===== src/rtl/key_command_scheduler.sv =====
// Turns level-held PS/2 key flags into game commands: edge actions, direction
// auto-repeat, fire cooldown, fixed-priority valid/ready output, paused flag.
module key_command_scheduler #(
  parameter int INIT_DELAY    = 25000000,
  parameter int REPEAT_PERIOD = 5000000,
  parameter int FIRE_COOLDOWN = 10000000,
  parameter int CNT_W         = 25
) (
  input  logic       CLOCK_50,
  input  logic       resetn,
  input  logic       up_key,
  input  logic       down_key,
  input  logic       left_key,
  input  logic       right_key,
  input  logic       ctrl_key,
  input  logic       end_key,
  input  logic       home_key,
  input  logic       cmd_ready,
  output logic       cmd_valid,
  output logic [2:0] cmd_code,
  output logic       paused
);

  typedef enum logic [1:0] {
    D_IDLE   = 2'd0,
    D_DELAY  = 2'd1,
    D_REPEAT = 2'd2
  } dir_state_t;

  localparam logic [2:0]       CMD_FIRE    = 3'd5;
  localparam logic [2:0]       CMD_PAUSE   = 3'd6;
  localparam logic [2:0]       CMD_RESTART = 3'd7;
  localparam logic [CNT_W-1:0] INIT_LOAD   = CNT_W'(INIT_DELAY - 1);
  localparam logic [CNT_W-1:0] REP_LOAD    = CNT_W'(REPEAT_PERIOD - 1);
  localparam logic [CNT_W-1:0] COOL_LOAD   = CNT_W'(FIRE_COOLDOWN);
  localparam logic [CNT_W-1:0] CNT_ONE     = CNT_W'(1);
  localparam logic [CNT_W-1:0] CNT_ZERO    = CNT_W'(0);

  logic [6:0]       w_keys;
  logic [3:0]       w_dir_keys;
  logic [6:0]       w_rise;
  logic [6:0]       r_key_q;
  dir_state_t       r_dstate;
  logic [1:0]       r_sel;
  logic [CNT_W-1:0] r_cnt;
  logic [CNT_W-1:0] r_cool;
  logic             r_dir_pend;
  logic [1:0]       r_dir_code;
  logic             r_fire_pend;
  logic             r_pause_pend;
  logic             r_rst_pend;
  logic             r_valid;
  logic [2:0]       r_code;
  logic             r_paused;
  logic             w_sel_held;
  logic             w_dir_any;
  logic [1:0]       w_prio_sel;
  logic             w_fire_set;
  logic             w_slot_free;
  logic             w_accept;
  logic             w_any_pend;
  logic [2:0]       w_pick_code;
  logic             w_take_rst;
  logic             w_take_pause;
  logic             w_take_fire;
  logic             w_take_dir;

  assign w_keys      = {home_key, end_key, ctrl_key, right_key, left_key, down_key, up_key};
  assign w_dir_keys  = w_keys[3:0];
  assign w_rise      = w_keys & ~r_key_q;
  assign w_dir_any   = |w_dir_keys;
  assign w_sel_held  = w_dir_keys[r_sel];
  assign w_fire_set  = w_rise[4] & ~r_paused & (r_cool == CNT_ZERO);
  assign w_slot_free = ~r_valid | cmd_ready;
  assign w_accept    = r_valid & cmd_ready;
  assign w_any_pend  = r_rst_pend | r_pause_pend | r_fire_pend | r_dir_pend;

  assign cmd_valid = r_valid;
  assign cmd_code  = r_code;
  assign paused    = r_paused;

  // Fixed direction priority UP > DOWN > LEFT > RIGHT
  always_comb begin
    if (up_key) begin
      w_prio_sel = 2'd0;
    end else if (down_key) begin
      w_prio_sel = 2'd1;
    end else if (left_key) begin
      w_prio_sel = 2'd2;
    end else begin
      w_prio_sel = 2'd3;
    end
  end

  // Output arbiter: RESTART > PAUSE > FIRE > direction; a flag is only taken when the slot is free
  always_comb begin
    w_pick_code  = 3'd0;
    w_take_rst   = 1'b0;
    w_take_pause = 1'b0;
    w_take_fire  = 1'b0;
    w_take_dir   = 1'b0;
    if (r_rst_pend) begin
      w_pick_code = CMD_RESTART;
      w_take_rst  = w_slot_free;
    end else if (r_pause_pend) begin
      w_pick_code  = CMD_PAUSE;
      w_take_pause = w_slot_free;
    end else if (r_fire_pend) begin
      w_pick_code = CMD_FIRE;
      w_take_fire = w_slot_free;
    end else if (r_dir_pend) begin
      w_pick_code = {1'b0, r_dir_code} + 3'd1;
      w_take_dir  = w_slot_free;
    end else begin
      w_pick_code = 3'd0;
    end
  end

  // Key history for rising-edge detection
  always_ff @(posedge CLOCK_50) begin
    if (!resetn) begin
      r_key_q <= 7'd0;
    end else begin
      r_key_q <= w_keys;
    end
  end

  // Direction FSM and direction pending flag; a fresh set overrides the arbiter's clear
  always_ff @(posedge CLOCK_50) begin
    if (!resetn) begin
      r_dstate   <= D_IDLE;
      r_sel      <= 2'd0;
      r_cnt      <= CNT_ZERO;
      r_dir_pend <= 1'b0;
      r_dir_code <= 2'd0;
    end else begin
      if (w_take_dir) begin
        r_dir_pend <= 1'b0;
      end
      case (r_dstate)
        D_IDLE: begin
          if (w_dir_any && !r_paused) begin
            r_sel      <= w_prio_sel;
            r_dir_pend <= 1'b1;
            r_dir_code <= w_prio_sel;
            r_cnt      <= INIT_LOAD;
            r_dstate   <= D_DELAY;
          end
        end
        D_DELAY, D_REPEAT: begin
          if (!w_sel_held || r_paused) begin
            r_dstate <= D_IDLE;
          end else if (r_cnt == CNT_ZERO) begin
            r_dir_pend <= 1'b1;
            r_dir_code <= r_sel;
            r_cnt      <= REP_LOAD;
            r_dstate   <= D_REPEAT;
          end else begin
            r_cnt <= r_cnt - CNT_ONE;
          end
        end
        default: r_dstate <= D_IDLE;
      endcase
    end
  end

  // Edge-triggered pending flags and the free-running fire cooldown
  always_ff @(posedge CLOCK_50) begin
    if (!resetn) begin
      r_rst_pend   <= 1'b0;
      r_pause_pend <= 1'b0;
      r_fire_pend  <= 1'b0;
      r_cool       <= CNT_ZERO;
    end else begin
      r_rst_pend   <= (r_rst_pend & ~w_take_rst) | w_rise[6];
      r_pause_pend <= (r_pause_pend & ~w_take_pause) | w_rise[5];
      r_fire_pend  <= (r_fire_pend & ~w_take_fire) | w_fire_set;
      if (w_fire_set) begin
        r_cool <= COOL_LOAD;
      end else if (r_cool != CNT_ZERO) begin
        r_cool <= r_cool - CNT_ONE;
      end
    end
  end

  // Output slot and paused flag; cmd_code keeps its last value when the slot empties
  always_ff @(posedge CLOCK_50) begin
    if (!resetn) begin
      r_valid  <= 1'b0;
      r_code   <= 3'd0;
      r_paused <= 1'b0;
    end else begin
      if (w_accept) begin
        if (r_code == CMD_PAUSE) begin
          r_paused <= ~r_paused;
        end else if (r_code == CMD_RESTART) begin
          r_paused <= 1'b0;
        end
      end
      if (w_slot_free) begin
        if (w_any_pend) begin
          r_valid <= 1'b1;
          r_code  <= w_pick_code;
        end else begin
          r_valid <= 1'b0;
        end
      end
    end
  end

endmodule


===== config.mk =====
export PLATFORM = ihp-sg13g2
export DESIGN_NAME = key_command_scheduler
export DESIGN_NICKNAME = d
export VERILOG_FILES = /design/src/rtl/key_command_scheduler.sv
export SDC_FILE = /design/constraint.sdc
export NUM_CORES = 1
export LEC_CHECK = 0
export CAP_MARGIN = 15
export CELL_PAD_IN_SITES_DETAIL_PLACEMENT = 0
export CELL_PAD_IN_SITES_GLOBAL_PLACEMENT = 1
export CORE_ASPECT_RATIO = 0.75
export CORE_UTILIZATION = 30
export DETAILED_ROUTE_END_ITERATION = 6
export DONT_BUFFER_PORTS = 1
export PLACE_DENSITY = 0.56
export SYNTH_ARGS = -nofsm -noshare
export SYNTH_HDL_FRONTEND = slang
export SYNTH_SLANG_ARGS = --single-unit

===== constraint.sdc =====
create_clock -name CLOCK_50 -period 2.2 [get_ports CLOCK_50]
set_input_delay 0.44 -clock CLOCK_50 [delete_from_list [all_inputs] [get_ports CLOCK_50]]
set_output_delay 0.44 -clock CLOCK_50 [all_outputs]
set_load 0.005 [all_outputs]

===== ihp-sg13g2_excerpts/config.mk =====
# From ihp-sg13g2/config.mk (excerpt)
# The design's config.mk overrides what is set with ?=.
export DONT_USE_CELLS += \
sg13g2_lgcp_1 \
sg13g2_sighold \
sg13g2_slgcp_1 \
sg13g2_dfrbp_2
export IO_PLACER_V ?= Metal2
export IO_PLACER_H ?= Metal3
export CORE_MARGIN ?= 17.5
export PLACE_DENSITY ?= 0.65
export MIN_ROUTING_LAYER    ?= Metal2
export MAX_ROUTING_LAYER    ?= Metal5

===== ihp-sg13g2_excerpts/tech.lef =====
# From ihp-sg13g2/lef/sg13g2_tech.lef (excerpt)
LAYER Metal2
  TYPE ROUTING ;
  DIRECTION VERTICAL ;
  PITCH 0.48 ;
  WIDTH 0.20 ;
END Metal2
LAYER Metal3
  TYPE ROUTING ;
  DIRECTION HORIZONTAL ;
  PITCH 0.42 ;
  WIDTH 0.20 ;
END Metal3
LAYER Metal4
  TYPE ROUTING ;
  DIRECTION VERTICAL ;
  PITCH 0.48 ;
  WIDTH 0.20 ;
END Metal4
LAYER Metal5
  TYPE ROUTING ;
  DIRECTION HORIZONTAL ;
  PITCH 0.42 ;
  WIDTH 0.20 ;
END Metal5
# From ihp-sg13g2/lef/sg13g2_stdcell.lef (excerpt)
SITE CoreSite
  CLASS CORE ;
  SIZE 0.48 BY 3.78 ;
END CoreSite

===== ihp-sg13g2_excerpts/setRC.tcl =====
# From ihp-sg13g2/setRC.tcl (excerpt)
# kohm/um and pF/um, for estimates until the routed wires are extracted.
set_layer_rc -layer Metal2 -resistance 2.53519E-03 -capacitance 1.69121E-04
set_layer_rc -layer Metal3 -resistance 1.54329E-03 -capacitance 1.82832E-04
set_layer_rc -layer Metal4 -resistance 6.31424E-04 -capacitance 1.66454E-04
set_layer_rc -layer Metal5 -resistance 6.84051E-04 -capacitance 8.57431E-05
set_wire_rc -signal -resistance 2.07259E-03 -capacitance 1.73072E-04
set_wire_rc -clock -resistance 2.48603E-03 -capacitance 1.44812E-04

===== ihp-sg13g2_excerpts/cells.lib =====
/* Excerpt of the cell library that the flow read, with its values unchanged. It holds, for a
   selection of cell families, the type with the most instances after synthesis (run 1). Some cells
   of the worst setup path after synthesis (run 1) are included. Delay tables are given for some
   arcs of that path, cut to the rows and columns near its slews and loads. Of an arc's conditions,
   only those that set its delay on the path are kept. The other tables are samples, cut to their
   first index points. Everything else is left out. */
/* ihp-sg13g2/lib/sg13g2_stdcell_typ_1p20V_25C.lib */
library (sg13g2_stdcell_typ_1p20V_25C) {
  delay_model : table_lookup;
  capacitive_load_unit (1,pf);
  leakage_power_unit : "1pW";
  time_unit : "1ns";
  voltage_unit : "1V";
  input_threshold_pct_fall : 50;
  input_threshold_pct_rise : 50;
  nom_temperature : 25;
  nom_voltage : 1.2;
  output_threshold_pct_fall : 50;
  output_threshold_pct_rise : 50;
  slew_lower_threshold_pct_fall : 20;
  slew_lower_threshold_pct_rise : 20;
  slew_upper_threshold_pct_fall : 80;
  slew_upper_threshold_pct_rise : 80;
  operating_conditions (sg13g2_stdcell_typ_1p20V_25C) {
    process : 1;
    temperature : 25;
    voltage : 1.2;
  }
  power_lut_template (POWER_7x7ds1) {
    variable_1 : input_transition_time;
    variable_2 : total_output_net_capacitance;
  }
  lu_table_template (TIMING_DELAY_7x7ds1) {
    variable_1 : input_net_transition;
    variable_2 : total_output_net_capacitance;
  }
  power_lut_template (passive_POWER_7x1ds1) {
    variable_1 : input_transition_time;
  }
  cell (sg13g2_a21oi_1) {
    area : 9.072;
    cell_leakage_power : 114.477;
    pin (Y) {
      direction : "output";
      function : "!((A1*A2)+B1)";
      internal_power () {
        related_pin : "B1";
        rise_power (POWER_7x7ds1) {
          index_1 ("0.0186, 0.0966, 0.174");
          index_2 ("0.001, 0.0234");
          values ( \
            "0.00220478, 0.00264468", \
            "0.00214634, 0.00240001", \
            "0.00229774, 0.00232475" \
          );
        }
      }
    }
    pin (A1) {
      direction : "input";
      capacitance : 0.00301392;
    }
    pin (A2) {
      direction : "input";
      capacitance : 0.00304949;
    }
    pin (B1) {
      direction : "input";
      capacitance : 0.00287829;
    }
  }
  cell (sg13g2_a21oi_2) {
    area : 14.5152;
    pin (Y) {
      direction : "output";
      function : "!((A1*A2)+B1)";
      timing () {
        related_pin : "A2";
        timing_sense : negative_unate;
        timing_type : combinational;
        cell_rise (TIMING_DELAY_7x7ds1) {
          index_1 ("0.0186, 0.0966, 0.174");
          index_2 ("0.001, 0.0468");
          values ( \
            "0.0509954, 0.185723", \
            "0.0785486, 0.218856", \
            "0.0945351, 0.246691" \
          );
        }
      }
    }
    pin (A1) {
      direction : "input";
      capacitance : 0.00581304;
    }
    pin (A2) {
      direction : "input";
      capacitance : 0.00608028;
    }
    pin (B1) {
      direction : "input";
      capacitance : 0.00564011;
    }
  }
  cell (sg13g2_buf_2) {
    area : 9.072;
    pin (X) {
      direction : "output";
      function : "A";
      timing () {
        related_pin : "A";
        timing_sense : positive_unate;
        timing_type : combinational;
        cell_fall (TIMING_DELAY_7x7ds1) {
          index_1 ("0.0186, 0.0966");
          index_2 ("0.001, 0.0468, 0.078");
          values ( \
            "0.0610477, 0.122568, 0.157706", \
            "0.0973287, 0.160149, 0.195372" \
          );
        }
      }
    }
    pin (A) {
      direction : "input";
      capacitance : 0.00261926;
    }
  }
  cell (sg13g2_dfrbpq_1) {
    area : 48.9888;
    cell_leakage_power : 510.516;
    pin (Q) {
      direction : "output";
      function : "IQ";
    }
    pin (CLK) {
      direction : "input";
      capacitance : 0.00276968;
      internal_power () {
        rise_power (passive_POWER_7x1ds1) {
          index_1 ("0.0186, 0.0966");
          values ( \
            "0.0110468, 0.0106605" \
          );
        }
      }
    }
    pin (D) {
      direction : "input";
      capacitance : 0.00141962;
    }
    pin (RESET_B) {
      direction : "input";
      capacitance : 0.00508666;
    }
    ff (IQ,IQN) {
      clear : "RESET_B'";
      clocked_on : "CLK";
      next_state : "D";
    }
  }
  cell (sg13g2_mux2_1) {
    area : 18.144;
    pin (X) {
      direction : "output";
      function : "(!S*A0)+(S*A1)";
      timing () {
        related_pin : "S";
        timing_sense : negative_unate;
        timing_type : combinational;
        when : "(A0 * !A1)";
        cell_fall (TIMING_DELAY_7x7ds1) {
          index_1 ("0.0186, 0.0966");
          index_2 ("0.001, 0.0234");
          values ( \
            "0.138607, 0.204684", \
            "0.171992, 0.237997" \
          );
        }
      }
    }
    pin (A0) {
      direction : "input";
      capacitance : 0.00278055;
    }
    pin (A1) {
      direction : "input";
      capacitance : 0.00288461;
    }
    pin (S) {
      direction : "input";
      capacitance : 0.00505031;
    }
  }
  cell (sg13g2_nand2_1) {
    area : 7.2576;
    cell_leakage_power : 81.2456;
    pin (Y) {
      direction : "output";
      function : "!(A*B)";
    }
    pin (A) {
      direction : "input";
      capacitance : 0.00288593;
    }
    pin (B) {
      direction : "input";
      capacitance : 0.00297812;
    }
  }
  cell (sg13g2_nor2_1) {
    area : 7.2576;
    cell_leakage_power : 82.9235;
    pin (Y) {
      direction : "output";
      function : "!(A+B)";
    }
    pin (A) {
      direction : "input";
      capacitance : 0.00304068;
    }
    pin (B) {
      direction : "input";
      capacitance : 0.00291906;
    }
  }
  cell (sg13g2_nor4_1) {
    area : 10.8864;
    pin (Y) {
      direction : "output";
      function : "!(A+B+C+D)";
      timing () {
        related_pin : "A";
        timing_sense : negative_unate;
        timing_type : combinational;
        cell_rise (TIMING_DELAY_7x7ds1) {
          index_1 ("0.0186, 0.0966");
          index_2 ("0.001, 0.0234");
          values ( \
            "0.11587, 0.382602", \
            "0.141161, 0.408673" \
          );
        }
      }
    }
    pin (A) {
      direction : "input";
      capacitance : 0.00298675;
    }
    pin (B) {
      direction : "input";
      capacitance : 0.003003;
    }
    pin (C) {
      direction : "input";
      capacitance : 0.00297233;
    }
    pin (D) {
      direction : "input";
      capacitance : 0.00283259;
    }
  }
  cell (sg13g2_o21ai_1) {
    area : 9.072;
    cell_leakage_power : 126.64;
    pin (Y) {
      direction : "output";
      function : "!((A1+A2)*B1)";
    }
    pin (A1) {
      direction : "input";
      capacitance : 0.00337155;
    }
    pin (A2) {
      direction : "input";
      capacitance : 0.0033406;
    }
    pin (B1) {
      direction : "input";
      capacitance : 0.00320963;
    }
  }
  cell (sg13g2_or2_1) {
    area : 9.072;
    pin (X) {
      direction : "output";
      function : "(A+B)";
      timing () {
        related_pin : "B";
        timing_sense : positive_unate;
        timing_type : combinational;
        cell_fall (TIMING_DELAY_7x7ds1) {
          index_1 ("0.0186, 0.0966");
          index_2 ("0.001, 0.0234, 0.039");
          values ( \
            "0.0860163, 0.150795, 0.186651", \
            "0.117977, 0.183621, 0.219802" \
          );
        }
      }
    }
    pin (A) {
      direction : "input";
      capacitance : 0.00246875;
    }
    pin (B) {
      direction : "input";
      capacitance : 0.00229712;
    }
  }
}

## Cells and area after synthesis (run 1), for the excerpt's cell types

Instances and area:

| cell type | number | total area (um^2) |
|---|---|---|
| dfrbpq_1 | 68 | 3331.2 |
| a21oi_1 | 44 | 399.2 |
| nor2_1 | 40 | 290.3 |
| o21ai_1 | 33 | 299.4 |
| nand2_1 | 23 | 166.9 |
| nor4_1 | 11 | 119.8 |
| mux2_1 | 9 | 163.3 |
| or2_1 | 8 | 72.6 |
| buf_2 | 3 | 27.2 |
| a21oi_2 | 1 | 14.5 |
| other types (29) | 164 | 1794.4 |
| total | 404 | 6678.8 |

## Cell delays on the worst setup path before layout (run 1)

Ideal clock, no wire load.

- Path kind: input port to flip-flop
- Arrival at the input port: 0.4400 ns

Arcs:

| cell type | arc | edge in and out | input slew (ns) | fanout | load (pF) | cell delay (ns) |
|---|---|---|---|---|---|---|
| nor4_1 | A -> Y | fall -> rise | 0.0000 | 3 | 0.0109 | 0.2277 |
| and2_1 | B -> X | rise -> rise | 0.2401 | 1 | 0.0057 | 0.1509 |
| nor4_2 | D -> Y | rise -> fall | 0.0422 | 7 | 0.0235 | 0.0600 |
| or2_1 | B -> X | fall -> fall | 0.0664 | 1 | 0.0026 | 0.1102 |
| buf_2 | A -> X | fall -> fall | 0.0276 | 8 | 0.0266 | 0.0997 |
| a21oi_2 | A2 -> Y | fall -> rise | 0.0530 | 3 | 0.0132 | 0.0996 |
| mux2_1 | S -> X | rise -> fall | 0.0909 | 1 | 0.0014 | 0.1708 |

- Arrival: 1.3590 ns
- Data required time: 2.0783 ns
- Setup slack: 0.7194 ns

==> impl_results.rst, run 1 <==
.. list-table::
   :header-rows: 1

   * - Metric
     - Value
   * - Slew at the pin with the worst max-slew slack
     - 0.487 ns
   * - Cts bufs inserted
     - 17
   * - GR Metal4 Demand/Resource
     - 0%
   * - Library cells used by synthesis
     - 39
   * - Average detailed-routed wire length per instance
     - 23.5 um
   * - Longest Clk Path Bufs
     - 2
   * - Post-Layout Inst Area
     - 0.00795 mm2
   * - Maximum number of pins on one net before global-route repair
     - 19
   * - Worst setup slack after placement
     - 0.424 ns
   * - Hold Buf Count CTS
     - 0
   * - Worst Setup End Kind
     - flip-flop
   * - Placer's final routability congestion estimate
     - 0.436
   * - Total negative setup slack
     - 0 ns
   * - Iter 0 DRT Violations
     - 111
   * - Clk pin slew, worst setup/hold paths
     - 0.03 ns
   * - Max Transition Viols Final
     - 0
   * - Vias in the first global route
     - 3128
   * - Number of antenna violations at the first check in global routing
     - 0
   * - Number of instances in the synthesized netlist
     - 404
   * - Hold-critical path depth
     - 1
   * - Overall die height
     - 164 um
   * - Final hold vios
     - 0
   * - GR Util Metal2
     - 10.4%
   * - Remaining number of nets flagged by the antenna check after routing
     - 0
   * - Kind of critical path
     - flip-flop to flip-flop
   * - TritonCTS Sinks
     - 68
   * - Number of DRC violations after detailed routing
     - 0
   * - CTS-repair resized insts
     - 0
   * - CORE AREA
     - 0.0214 mm2
   * - Routed via count divided by cell count
     - 5.82
   * - Final wirelength
     - 11800 um
   * - Cells on worst reg2reg path
     - 7
   * - Register bit total from synthesis
     - 68
   * - Min setup slack post-route
     - 0.537 ns
   * - Power Density
     - 565 mW/mm2
   * - Total vias in the final route
     - 2920
   * - Source-to-sink clock delay at the later pin of the worst-skew pair
     - 0.29 ns
   * - Buffer count from post-CTS setup fixing
     - 0
   * - Max H-tree Level
     - 4
   * - Data required time at the worst endpoint
     - 2.37 ns
   * - Commonest register cell after synthesis
     - sg13g2_dfrbpq_1
   * - Clock tree skew after final layout
     - 0.00429 ns
   * - Worst hold margin
     - 0.229 ns
   * - Max-fanout violation count
     - 1
   * - Number of cells in the design after placement
     - 473
   * - # rows
     - 33
   * - Wire length of the first global-routing pass
     - 18900 um
   * - Rel. slew slack
     - 80.6%
   * - Quantity of I/O buffers inserted on ports
     - 0
   * - Post-route core utilization
     - 37.1%
   * - Die W
     - 207 um
   * - Period utilization
     - 75.6%
   * - Proportion of synthesized chip area in sequential cells
     - 49.9%
   * - Global routing usage on Metal3
     - 9.58%
   * - Unrepaired setup endpoints after global routing
     - false
   * - Failing checks
     - max-fanout violations
   * - Instance area after placement
     - 0.00714 mm2
   * - Post-synth design cell area
     - 0.00668 mm2
   * - Count of warnings emitted by yosys
     - 1
   * - Fraction of final layout cells with drive strength greater than 1
     - 7.57%
   * - Final worst path period need
     - 1.66 ns
   * - Total grt overflow
     - 0
   * - Number of max-capacitance violations reported
     - 0
   * - Initial Utilization
     - 31.2%
   * - Largest fanout of any net on the critical path
     - 8
   * - Element type at the critical path start
     - flip-flop
   * - TritonRoute pass-1 iters
     - 4
   * - Syn_area_per_cell
     - 16.5 um2
   * - Synthesis-to-finish area growth
     - 19.1%
   * - Clock tree from TritonCTS
     - done
   * - Worst hold path type
     - input port to flip-flop
   * - # nets final
     - 502
   * - Tapcell Cnt
     - 0
   * - Buffer cell driving the clock tree root
     - sg13g2_buf_8
   * - Max Clock Freq
     - 0.601 GHz
   * - Final std cells w/o fill
     - 502
   * - Die area
     - 0.0340 mm2
   * - Count of inserted antenna diode cells
     - 0
   * - Most frequent cells in the layout
     - 68 x sg13g2_dfrbpq_1, 68 x sg13g2_tiehi, 44 x sg13g2_a21oi_1, 40 x sg13g2_nor2_1, 33 x sg13g2_o21ai_1
   * - Global-route total usage across every layer
     - 4.99%
   * - Number of setup violations in the final report
     - 0
   * - Pwr Total
     - 4.50 mW
   * - Static power due to leakage
     - 884 nW
   * - Outcome
     - finished with violations
   * - Worst vdd rail ir drop
     - 14.5 mV
   * - Number of I/O pins
     - 15
   * - Arrival time of data at the critical path endpoint
     - 1.83 ns
   * - Global route hottest layer
     - Metal2
   * - HPWL after detailed placement
     - 8750 um
[per-layer routing]
layer   share of wire [%]  wire length [um]
Metal2                 45              5350
Metal3                 53              6260
Metal4                1.5               179
Metal5                  0                 0
[path summary, 6_finish.rpt]
path | startpoint | to | slack, ns
hold / removal | home_key | r_key_q[6] | 0.23
setup / recovery | r_cool[19] | r_cool[2] | 0.54
hold reg to reg | r_cool[24] | r_cool[24] | 0.27
setup reg to reg | r_cool[19] | r_cool[2] | 0.54
[cells by family (layout without fill, tap and decap cells)]
kind of cell,after synthesis,count (layout),synth area share (%)
and+or+nand+nor,196,196,28.4
AOI/OAI and AO/OA,81,81,11.3
DFF,68,68,49.9
buffers and inverters,31,62,3.64
xor gates and xnor gates,17,17,3.69
muxes,10,10,3.02
other,1,68,0.109
[critical path, stage by stage (launching register included)]
cell and delay [ns]:
sg13g2_dfrbpq_1 0.24, sg13g2_nor4_1 0.28, sg13g2_nand3_1 0.19, sg13g2_nor3_1 0.24
sg13g2_nand3_1 0.18, sg13g2_nand2_2 0.14, sg13g2_buf_1 0.20, sg13g2_nor2_1 0.07
[flip-flops by register name, indices dropped and copies added (netlist names), 2 cells and up]
register / count
r_dir_code: 2
r_cnt: 25
r_sel: 2
r_dstate: 2
r_key_q: 3
r_cool: 25
cmd_code: 3
[where the power goes]
part,switching [mW],total [mW],internal (mW)
Sequential,0.129,2.09,1.96
Combinational,0.493,0.847,0.353
Clock,0.454,1.56,1.10
[final cells by class]
| cell class | count | area (um2) |
|---|---|---|
| repair buffers | 18 | 134 |
| tie cells | 68 | 494 |
| clock inverters | 12 | 65.3 |
| inverters | 15 | 83.5 |
| fillers | 1345 | 13500 |
| flip-flops and latches | 68 | 3330 |
| clock buffers | 17 | 749 |
| multi-input cells | 304 | 3100 |
[synth_stat cells, types with 9 or more instances]
cell / number / area share, %
sg13g2_xor2_1: 9 / 2.0
sg13g2_nor4_1: 11 / 1.8
sg13g2_inv_1: 14 / 1.1
sg13g2_nor2_1: 40 / 4.3
sg13g2_nor3_1: 24 / 3.3
sg13g2_nor2b_1: 10 / 1.4
sg13g2_nand2b_1: 13 / 1.8
sg13g2_o21ai_1: 33 / 4.5
sg13g2_nand2_1: 23 / 2.5
sg13g2_and2_1: 10 / 1.4
sg13g2_a21oi_1: 44 / 6.0
sg13g2_buf_1: 9 / 0.98
sg13g2_mux2_1: 9 / 2.4
sg13g2_nand3_1: 13 / 1.8
sg13g2_dfrbpq_1: 68 / 50
Note: power is estimated with default switching activity, not from simulation.
==> run 2: changes to the inputs <==
==> constraint.sdc (replaced) <==
create_clock -name CLOCK_50 -period 1.7 [get_ports CLOCK_50]
set_input_delay 0.34 -clock CLOCK_50 [delete_from_list [all_inputs] [get_ports CLOCK_50]]
set_output_delay 0.34 -clock CLOCK_50 [all_outputs]
set_load 0.005 [all_outputs]
==> run 2 against run 1 <==
  * Flip-flop and latch count stayed put
  * Highest routed layer unchanged
  * Sequential share of layout area is 0.54 points lower
  * Count of clock-buffer cells in the layout stayed put
  * Largest power group unchanged
  * The run still ends with max-fanout violations unresolved
  * Clock skew is 0.0049 ns higher
  * Die area stayed put
==> impl_results.rst, run 2 (same netlist as run 1, synthesis figures left out) <==
.. list-table::
   :header-rows: 1

   * - Metric
     - Value
   * - Tapcell Cnt
     - 0
   * - Worst hold path type
     - input port to flip-flop
   * - Worst Setup End Kind
     - flip-flop
   * - Unrepaired setup endpoints after global routing
     - false
   * - Number of I/O pins
     - 15
   * - Placer's final routability congestion estimate
     - 0.436
   * - Registers with the most flip-flops
     - r_cnt: 25 flops, r_cool: 25 flops
   * - Global-route total usage across every layer
     - 5.15%
   * - Slew at the pin with the worst max-slew slack
     - 0.303 ns
   * - Buffer cell driving the clock tree root
     - sg13g2_buf_8
   * - Max H-tree Level
     - 4
   * - Worst reg2reg path endpoint
     - r_cnt[16]
   * - Die area
     - 0.0340 mm2
   * - Wire length of the first global-routing pass
     - 19500 um
   * - Number of cells in the design after placement
     - 485
   * - Kind of critical path
     - flip-flop to flip-flop
   * - Power Density
     - 729 mW/mm2
   * - Reg2Reg Launch Point
     - r_cnt[7]
   * - Max Clock Freq
     - 0.664 GHz
   * - Final std cells w/o fill
     - 514
   * - # rows
     - 33
   * - Rel. slew slack
     - 87.9%
   * - Hold Buf Count CTS
     - 0
   * - Total grt overflow
     - 0
   * - Max-fanout violation count
     - 1
   * - Vias in the first global route
     - 3184
   * - Failing checks
     - max-fanout violations
   * - Worst setup slack after placement
     - 0.203 ns
   * - Outcome
     - finished with violations
   * - Worst reg2reg setup slack
     - 0.19 ns
   * - Average detailed-routed wire length per instance
     - 23.1 um
   * - Die W
     - 207 um
   * - Routed via count divided by cell count
     - 5.80
   * - Worst vdd rail ir drop
     - 5.12 mV
   * - Worst setup path startpoint
     - r_cnt[7]
   * - Buffer count from post-CTS setup fixing
     - 0
   * - Source-to-sink clock delay at the later pin of the worst-skew pair
     - 0.30 ns
   * - Fraction of final layout cells with drive strength greater than 1
     - 7.59%
   * - Quantity of I/O buffers inserted on ports
     - 0
   * - Total negative setup slack
     - 0 ns
   * - Total vias in the final route
     - 2983
   * - Arrival time of data at the critical path endpoint
     - 1.68 ns
   * - Maximum number of pins on one net before global-route repair
     - 19
   * - Most frequent cells in the layout
     - 68 x sg13g2_dfrbpq_1, 68 x sg13g2_tiehi, 44 x sg13g2_a21oi_1, 40 x sg13g2_nor2_1, 33 x sg13g2_o21ai_1
   * - Largest fanout of any net on the critical path
     - 6
   * - Longest Clk Path Bufs
     - 2
   * - Cts bufs inserted
     - 17
   * - Initial Utilization
     - 31.2%
   * - Synthesis-to-finish area growth
     - 20.6%
   * - Count of inserted antenna diode cells
     - 0
   * - Overall die height
     - 164 um
   * - Number of antenna violations at the first check in global routing
     - 0
   * - Final worst path period need
     - 1.51 ns
   * - TritonCTS Sinks
     - 68
   * - Final wirelength
     - 11900 um
   * - Crit path capture
     - r_cnt[16]
   * - Pwr Total
     - 5.87 mW
   * - Number of setup violations in the final report
     - 0
   * - Final hold vios
     - 0
   * - Min setup slack post-route
     - 0.194 ns
   * - TritonRoute pass-1 iters
     - 4
   * - Clock tree skew after final layout
     - 0.00921 ns
   * - Number of DRC violations after detailed routing
     - 0
   * - Data required time at the worst endpoint
     - 1.88 ns
   * - Remaining number of nets flagged by the antenna check after routing
     - 0
   * - Static power due to leakage
     - 873 nW
   * - Cells on worst reg2reg path
     - 8
   * - CORE AREA
     - 0.0214 mm2
   * - Instance area after placement
     - 0.00724 mm2
   * - Period utilization
     - 88.6%
   * - CTS-repair resized insts
     - 0
   * - Clk pin slew, worst setup/hold paths
     - 0.03 ns
   * - Iter 0 DRT Violations
     - 122
   * - Post-Layout Inst Area
     - 0.00806 mm2
   * - # nets final
     - 514
   * - HPWL after detailed placement
     - 8850 um
   * - Max Transition Viols Final
     - 0
   * - Element type at the critical path start
     - flip-flop
   * - Number of max-capacitance violations reported
     - 0
   * - Clock tree from TritonCTS
     - done
[run 2: changes by cell type in the layout (fill, tap and decap cells not counted)]
cell	change
sg13g2_buf_1	+11
sg13g2_buf_8	+1
[run 2: power by group]
| part | switching [mW] | internal [mW] | total, mW |
|---|---|---|---|
| Combinational | 0.661 | 0.487 | 1.15 |
| Sequential | 0.157 | 2.54 | 2.70 |
| Clock | 0.601 | 1.43 | 2.03 |
[run 2: per-stage QoR]
step | hold slack [ns] | util [%]
3_3_place_gp | 0.263 | 33.8
3_5_place_dp | 0.266 | 33.8
5_1_grt | 0.0927 | 37.6
2_1_floorplan | 0.249 | -
6_report | 0.124 | 37.6
4_1_cts | 0.0999 | 37.6
[run 2: area by class of cell]
type	count	area, um2
clock buffer	17	749
clock inverter	12	65.3
inverter	15	83.5
tie	68	494
sequential	68	3330
multi-input combinational	304	3100
fill	1372	13400
timing repair buffer	30	238
[run 2: worst min path at each step]
stage | cells after the start | from | slack [ns] | to
after floorplan | 2 | r_cool[24] | 0.25 | r_cool[24]
after global placement | 2 | r_cool[24] | 0.26 | r_cool[24]
after detailed placement | 2 | r_cool[24] | 0.27 | r_cool[24]
after CTS | 1 | home_key | 0.1 | r_key_q[6]
after global routing | 1 | ctrl_key | 0.09 | r_key_q[4]
final | 1 | ctrl_key | 0.12 | r_key_q[4]
[run 2: worst max-delay path, cell delays in order, from the launching register on]
cell and delay [ns]:
sg13g2_dfrbpq_1 0.21, sg13g2_nor4_2 0.23, sg13g2_nand4_1 0.14, sg13g2_buf_1 0.16, sg13g2_buf_1 0.13, sg13g2_nor4_1 0.17
sg13g2_mux2_1 0.20, sg13g2_o21ai_1 0.10, sg13g2_inv_1 0.05
[run 2: layer usage]
metal / track usage, % / vias to the layer above / routed length (um)
Metal1: - / 1623 / -
Metal2: 10.8 / 1350 / 5350
Metal3: 9.85 / 10 / 6490
Metal4: 0 / 0 / 44
Metal5: 0 / - / 0
==> run 3: changes to the inputs <==
--- a/config.mk
+++ b/config.mk
@@ -5,6 +5,7 @@
 export SDC_FILE = /design/constraint.sdc
 export NUM_CORES = 1
 export LEC_CHECK = 0
+export ABC_AREA = 1
 export CAP_MARGIN = 15
 export CELL_PAD_IN_SITES_DETAIL_PLACEMENT = 0
 export CELL_PAD_IN_SITES_GLOBAL_PLACEMENT = 1
@@ -12,7 +13,7 @@
 export CORE_UTILIZATION = 30
 export DETAILED_ROUTE_END_ITERATION = 6
 export DONT_BUFFER_PORTS = 1
-export PLACE_DENSITY = 0.56
+export PLACE_DENSITY = 0.57
 export SYNTH_ARGS = -nofsm -noshare
 export SYNTH_HDL_FRONTEND = slang
 export SYNTH_SLANG_ARGS = --single-unit
==> run 3 against run 2 <==
  * The flow still finishes with violations (max-fanout violations)
  * Clock power about the same
  * Clock skew down 0.0063 ns
  * First-iteration DRC count down 24%
  * Critical path depth up 4
  * Non-clock buffer count up 1
  * Sequential power up 15%
  * Flip-flop and latch count unchanged
  * Critical endpoint is now r_cool[12]
  * Largest cell class unchanged
==> impl_results.rst, run 3 <==
.. list-table::
   :header-rows: 1

   * - Metric
     - Value
   * - Arrival time of data at the critical path endpoint
     - 1.70 ns
   * - Number of instances in the synthesized netlist
     - 431
   * - Proportion of synthesized chip area in sequential cells
     - 52.4%
   * - Iter 0 DRT Violations
     - 93
   * - Total grt overflow
     - 0
   * - TritonCTS Sinks
     - 68
   * - Top post-synthesis cells by count
     - 68 x sg13g2_dfrbpq_1, 65 x sg13g2_nand2_1, 55 x sg13g2_nor2_1
   * - Total negative setup slack
     - 0 ns
   * - # nets final
     - 548
   * - Worst hold margin
     - 0.133 ns
   * - Clock tree from TritonCTS
     - done
   * - Tapcell Cnt
     - 0
   * - Share of the synthesized area in the top cell type
     - 52.4%
   * - Crit path max-delay family
     - simple AND/OR/NAND/NOR gates
   * - Instance area after placement
     - 0.00692 mm2
   * - Cell-by-cell trace of the critical path
     - nor2_2 > nand2_2 > inv_2 > nand2_2 > nor2b_2 > nand4_1 > buf_2 > nor3_2 > nand2_2 > buf_1 > nor2_2 > nor3_1
   * - Worst setup path startpoint
     - r_cool[0]
   * - Fraction of final layout cells with drive strength greater than 1
     - 6.39%
   * - Top cell type by total area after synthesis
     - sg13g2_dfrbpq_1
   * - Max Clock Freq
     - 0.651 GHz
   * - Length of routed Metal4 wiring
     - 89 um
   * - Number of buffers and inverters on the critical path
     - 3
   * - Registers with the most flip-flops
     - r_cnt: 25 flops, r_cool: 25 flops
   * - Die area
     - 0.0327 mm2
   * - Cts bufs inserted
     - 17
   * - Source-to-sink clock delay at the later pin of the worst-skew pair
     - 0.29 ns
   * - Synthesis-to-finish area growth
     - 22.8%
   * - Die W
     - 203 um
   * - Worst Setup End Kind
     - flip-flop
   * - Net Sw Frac
     - 27.7%
   * - Worst reg2reg setup slack
     - 0.16 ns
   * - Max Transition Viols Final
     - 0
   * - Largest fanout of any net on the critical path
     - 6
   * - Period utilization
     - 90.3%
   * - Number of setup violations in the final report
     - 0
   * - Rel. slew slack
     - 90.1%
   * - Worst reg2reg path endpoint
     - r_cool[12]
   * - CORE AREA
     - 0.0203 mm2
   * - Final wirelength
     - 11000 um
   * - Quantity of I/O buffers inserted on ports
     - 0
   * - Outcome
     - finished with violations
   * - Commonest register cell after synthesis
     - sg13g2_dfrbpq_1
   * - Net switching power
     - 1.94 mW
   * - Worst hold path type
     - input port to flip-flop
   * - Data required time at the worst endpoint
     - 1.87 ns
   * - Internal power consumption
     - 5.06 mW
   * - Remaining number of nets flagged by the antenna check after routing
     - 0
   * - Global-route total usage across every layer
     - 4.87%
   * - Power Density
     - 897 mW/mm2
   * - Highest-delay cell along the critical path
     - sg13g2_dfrbpq_1
   * - Min setup slack post-route
     - 0.165 ns
   * - Failing checks
     - max-fanout violations
   * - Slew at the pin with the worst max-slew slack
     - 0.248 ns
   * - Clock network power share
     - 28.9%
   * - Number of antenna violations at the first check in global routing
     - 0
   * - Placer's final routability congestion estimate
     - 0.498
   * - Max H-tree Level
     - 4
   * - Routed via count divided by cell count
     - 5.28
   * - Total Metal3 wirelength after detailed routing
     - 5690 um
   * - Portion of total power attributed to combinational logic
     - 26.8%
   * - Number of I/O pins
     - 15
   * - Register share of total power
     - 44.3%
   * - Stage delay of the slowest cell on the critical path
     - 0.19 ns
   * - Count of inserted antenna diode cells
     - 0
   * - Max-fanout violation count
     - 1
   * - Cell repeated most along the worst path
     - sg13g2_nand2_2
   * - Register bit total from synthesis
     - 68
   * - Final hold vios
     - 0
   * - Routed Metal2 length
     - 5210 um
   * - Top-count cell post-synth
     - sg13g2_dfrbpq_1
   * - Post-Layout Inst Area
     - 0.00781 mm2
   * - Number of max-capacitance violations reported
     - 0
   * - # rows
     - 32
   * - Reg2Reg Launch Point
     - r_cool[0]
   * - Crit path capture
     - r_cool[12]
   * - Syn_area_per_cell
     - 14.8 um2
   * - Final worst path period need
     - 1.54 ns
   * - Count of warnings emitted by yosys
     - 1
   * - Library cells used by synthesis
     - 29
   * - Vias in the first global route
     - 3018
   * - Element type at the critical path start
     - flip-flop
   * - Top cells by area, synth
     - sg13g2_dfrbpq_1 52%, sg13g2_a21oi_1 7.6%, sg13g2_nand2_1 7.4%
   * - Worst vdd rail ir drop
     - 6.58 mV
   * - Total number of cells along the worst setup path
     - 12
   * - Number of DRC violations after detailed routing
     - 0
   * - Worst setup slack after placement
     - 0.0856 ns
   * - Total vias in the final route
     - 2891
   * - Wire length of the first global-routing pass
     - 18100 um
   * - Clk pin slew, worst setup/hold paths
     - 0.03 ns
   * - Kind of critical path
     - flip-flop to flip-flop
   * - Overall die height
     - 161 um
   * - Maximum number of pins on one net before global-route repair
     - 19
   * - Buffer cell driving the clock tree root
     - sg13g2_buf_8
   * - Most frequent cells in the layout
     - 68 x sg13g2_dfrbpq_1, 68 x sg13g2_tiehi, 65 x sg13g2_nand2_1, 62 x sg13g2_inv_1, 55 x sg13g2_nor2_1
   * - TritonRoute pass-1 iters
     - 4
   * - Initial Utilization
     - 31.4%
   * - Longest Clk Path Bufs
     - 2
   * - Clock tree skew after final layout
     - 0.00287 ns
   * - Cells on worst reg2reg path
     - 12
   * - Average detailed-routed wire length per instance
     - 20.1 um
   * - HPWL after detailed placement
     - 8220 um
   * - Filler instances
     - 1307
   * - Post-synth design cell area
     - 0.00636 mm2
   * - Static power due to leakage
     - 811 nW
run 3: cell types whose count changed after synthesis, moves of 8 or more:
cell            delta
sg13g2_nor4_1      -9
sg13g2_a21oi_1     +9
sg13g2_nor2_1     +15
sg13g2_mux2_1      -9
sg13g2_inv_1      +36
sg13g2_nand2_1    +42
sg13g2_or3_1       -8
run 3: worst min-delay path by stage:
stage	start	endpoint	slack, ns	depth (start not counted)
floorplan	r_key_q[5]	r_pause_pend	0.24	1
global placement	r_key_q[5]	r_pause_pend	0.25	1
detailed placement	r_key_q[6]	r_rst_pend	0.26	1
CTS	ctrl_key	r_key_q[4]	0.12	2
global route	ctrl_key	r_key_q[4]	0.12	2
finish	ctrl_key	r_key_q[4]	0.13	2
run 3: routing by layer:
layer,global-route usage [%],share of wire (%)
Metal2,10.6,47
Metal3,8.99,52
Metal4,0,0.81
Metal5,0,0
run 3: logic make-up after synthesis:
| logic type | share of synthesized area, % |
|---|---|
| AOI/OAI and AO/OA | 12.7 |
| xor gates and xnor gates | 2.74 |
| buffers and inverters | 5.91 |
| DFF | 52.4 |
| other | 0.114 |
| and+or+nand+nor | 26.1 |
run 3: timing repair:
item | in CTS | in global routing
setup buffers | 0 | 9
setup endpoints to repair | 0 | 31
gates resized for setup | 0 | 2
hold buffers | 0 | 0
run 3: final cells by class:
type                            instances  area [um2]  area share, %
Clock buffer                           17         749           9.60
Sequential cell                        68        3330           42.7
Tie cell                               68         494           6.32
Timing Repair Buffer                   31         247           3.16
Clock inverter                         12        65.3          0.836
Multi-Input combinational cell        301        2640           33.9
Inverter                               51         279           3.58
run 3: through the flow:
| stage | std cells | power (mW) | util, % |
|---|---|---|---|
| after floorplan | 498 | 4.47 | - |
| after global placement | 510 | 4.96 | 34.1 |
| after detailed placement | 510 | 4.96 | 34.1 |
| after CTS | 539 | 7.02 | 38.2 |
| after global routing | 548 | 7.47 | 38.5 |
| final | 548 | 7.01 | 38.5 |
run 3: power groups by stage:
| stage | clock network (mW) | logic [mW] | registers, mW |
|---|---|---|---|
| floorplan | 0 | 1.42 | 3.05 |
| global placement | 0 | 1.83 | 3.13 |
| detailed placement | 0 | 1.83 | 3.13 |
| CTS | 2.07 | 1.84 | 3.11 |
| global route | 2.14 | 2.17 | 3.16 |
| finish | 2.02 | 1.88 | 3.11 |
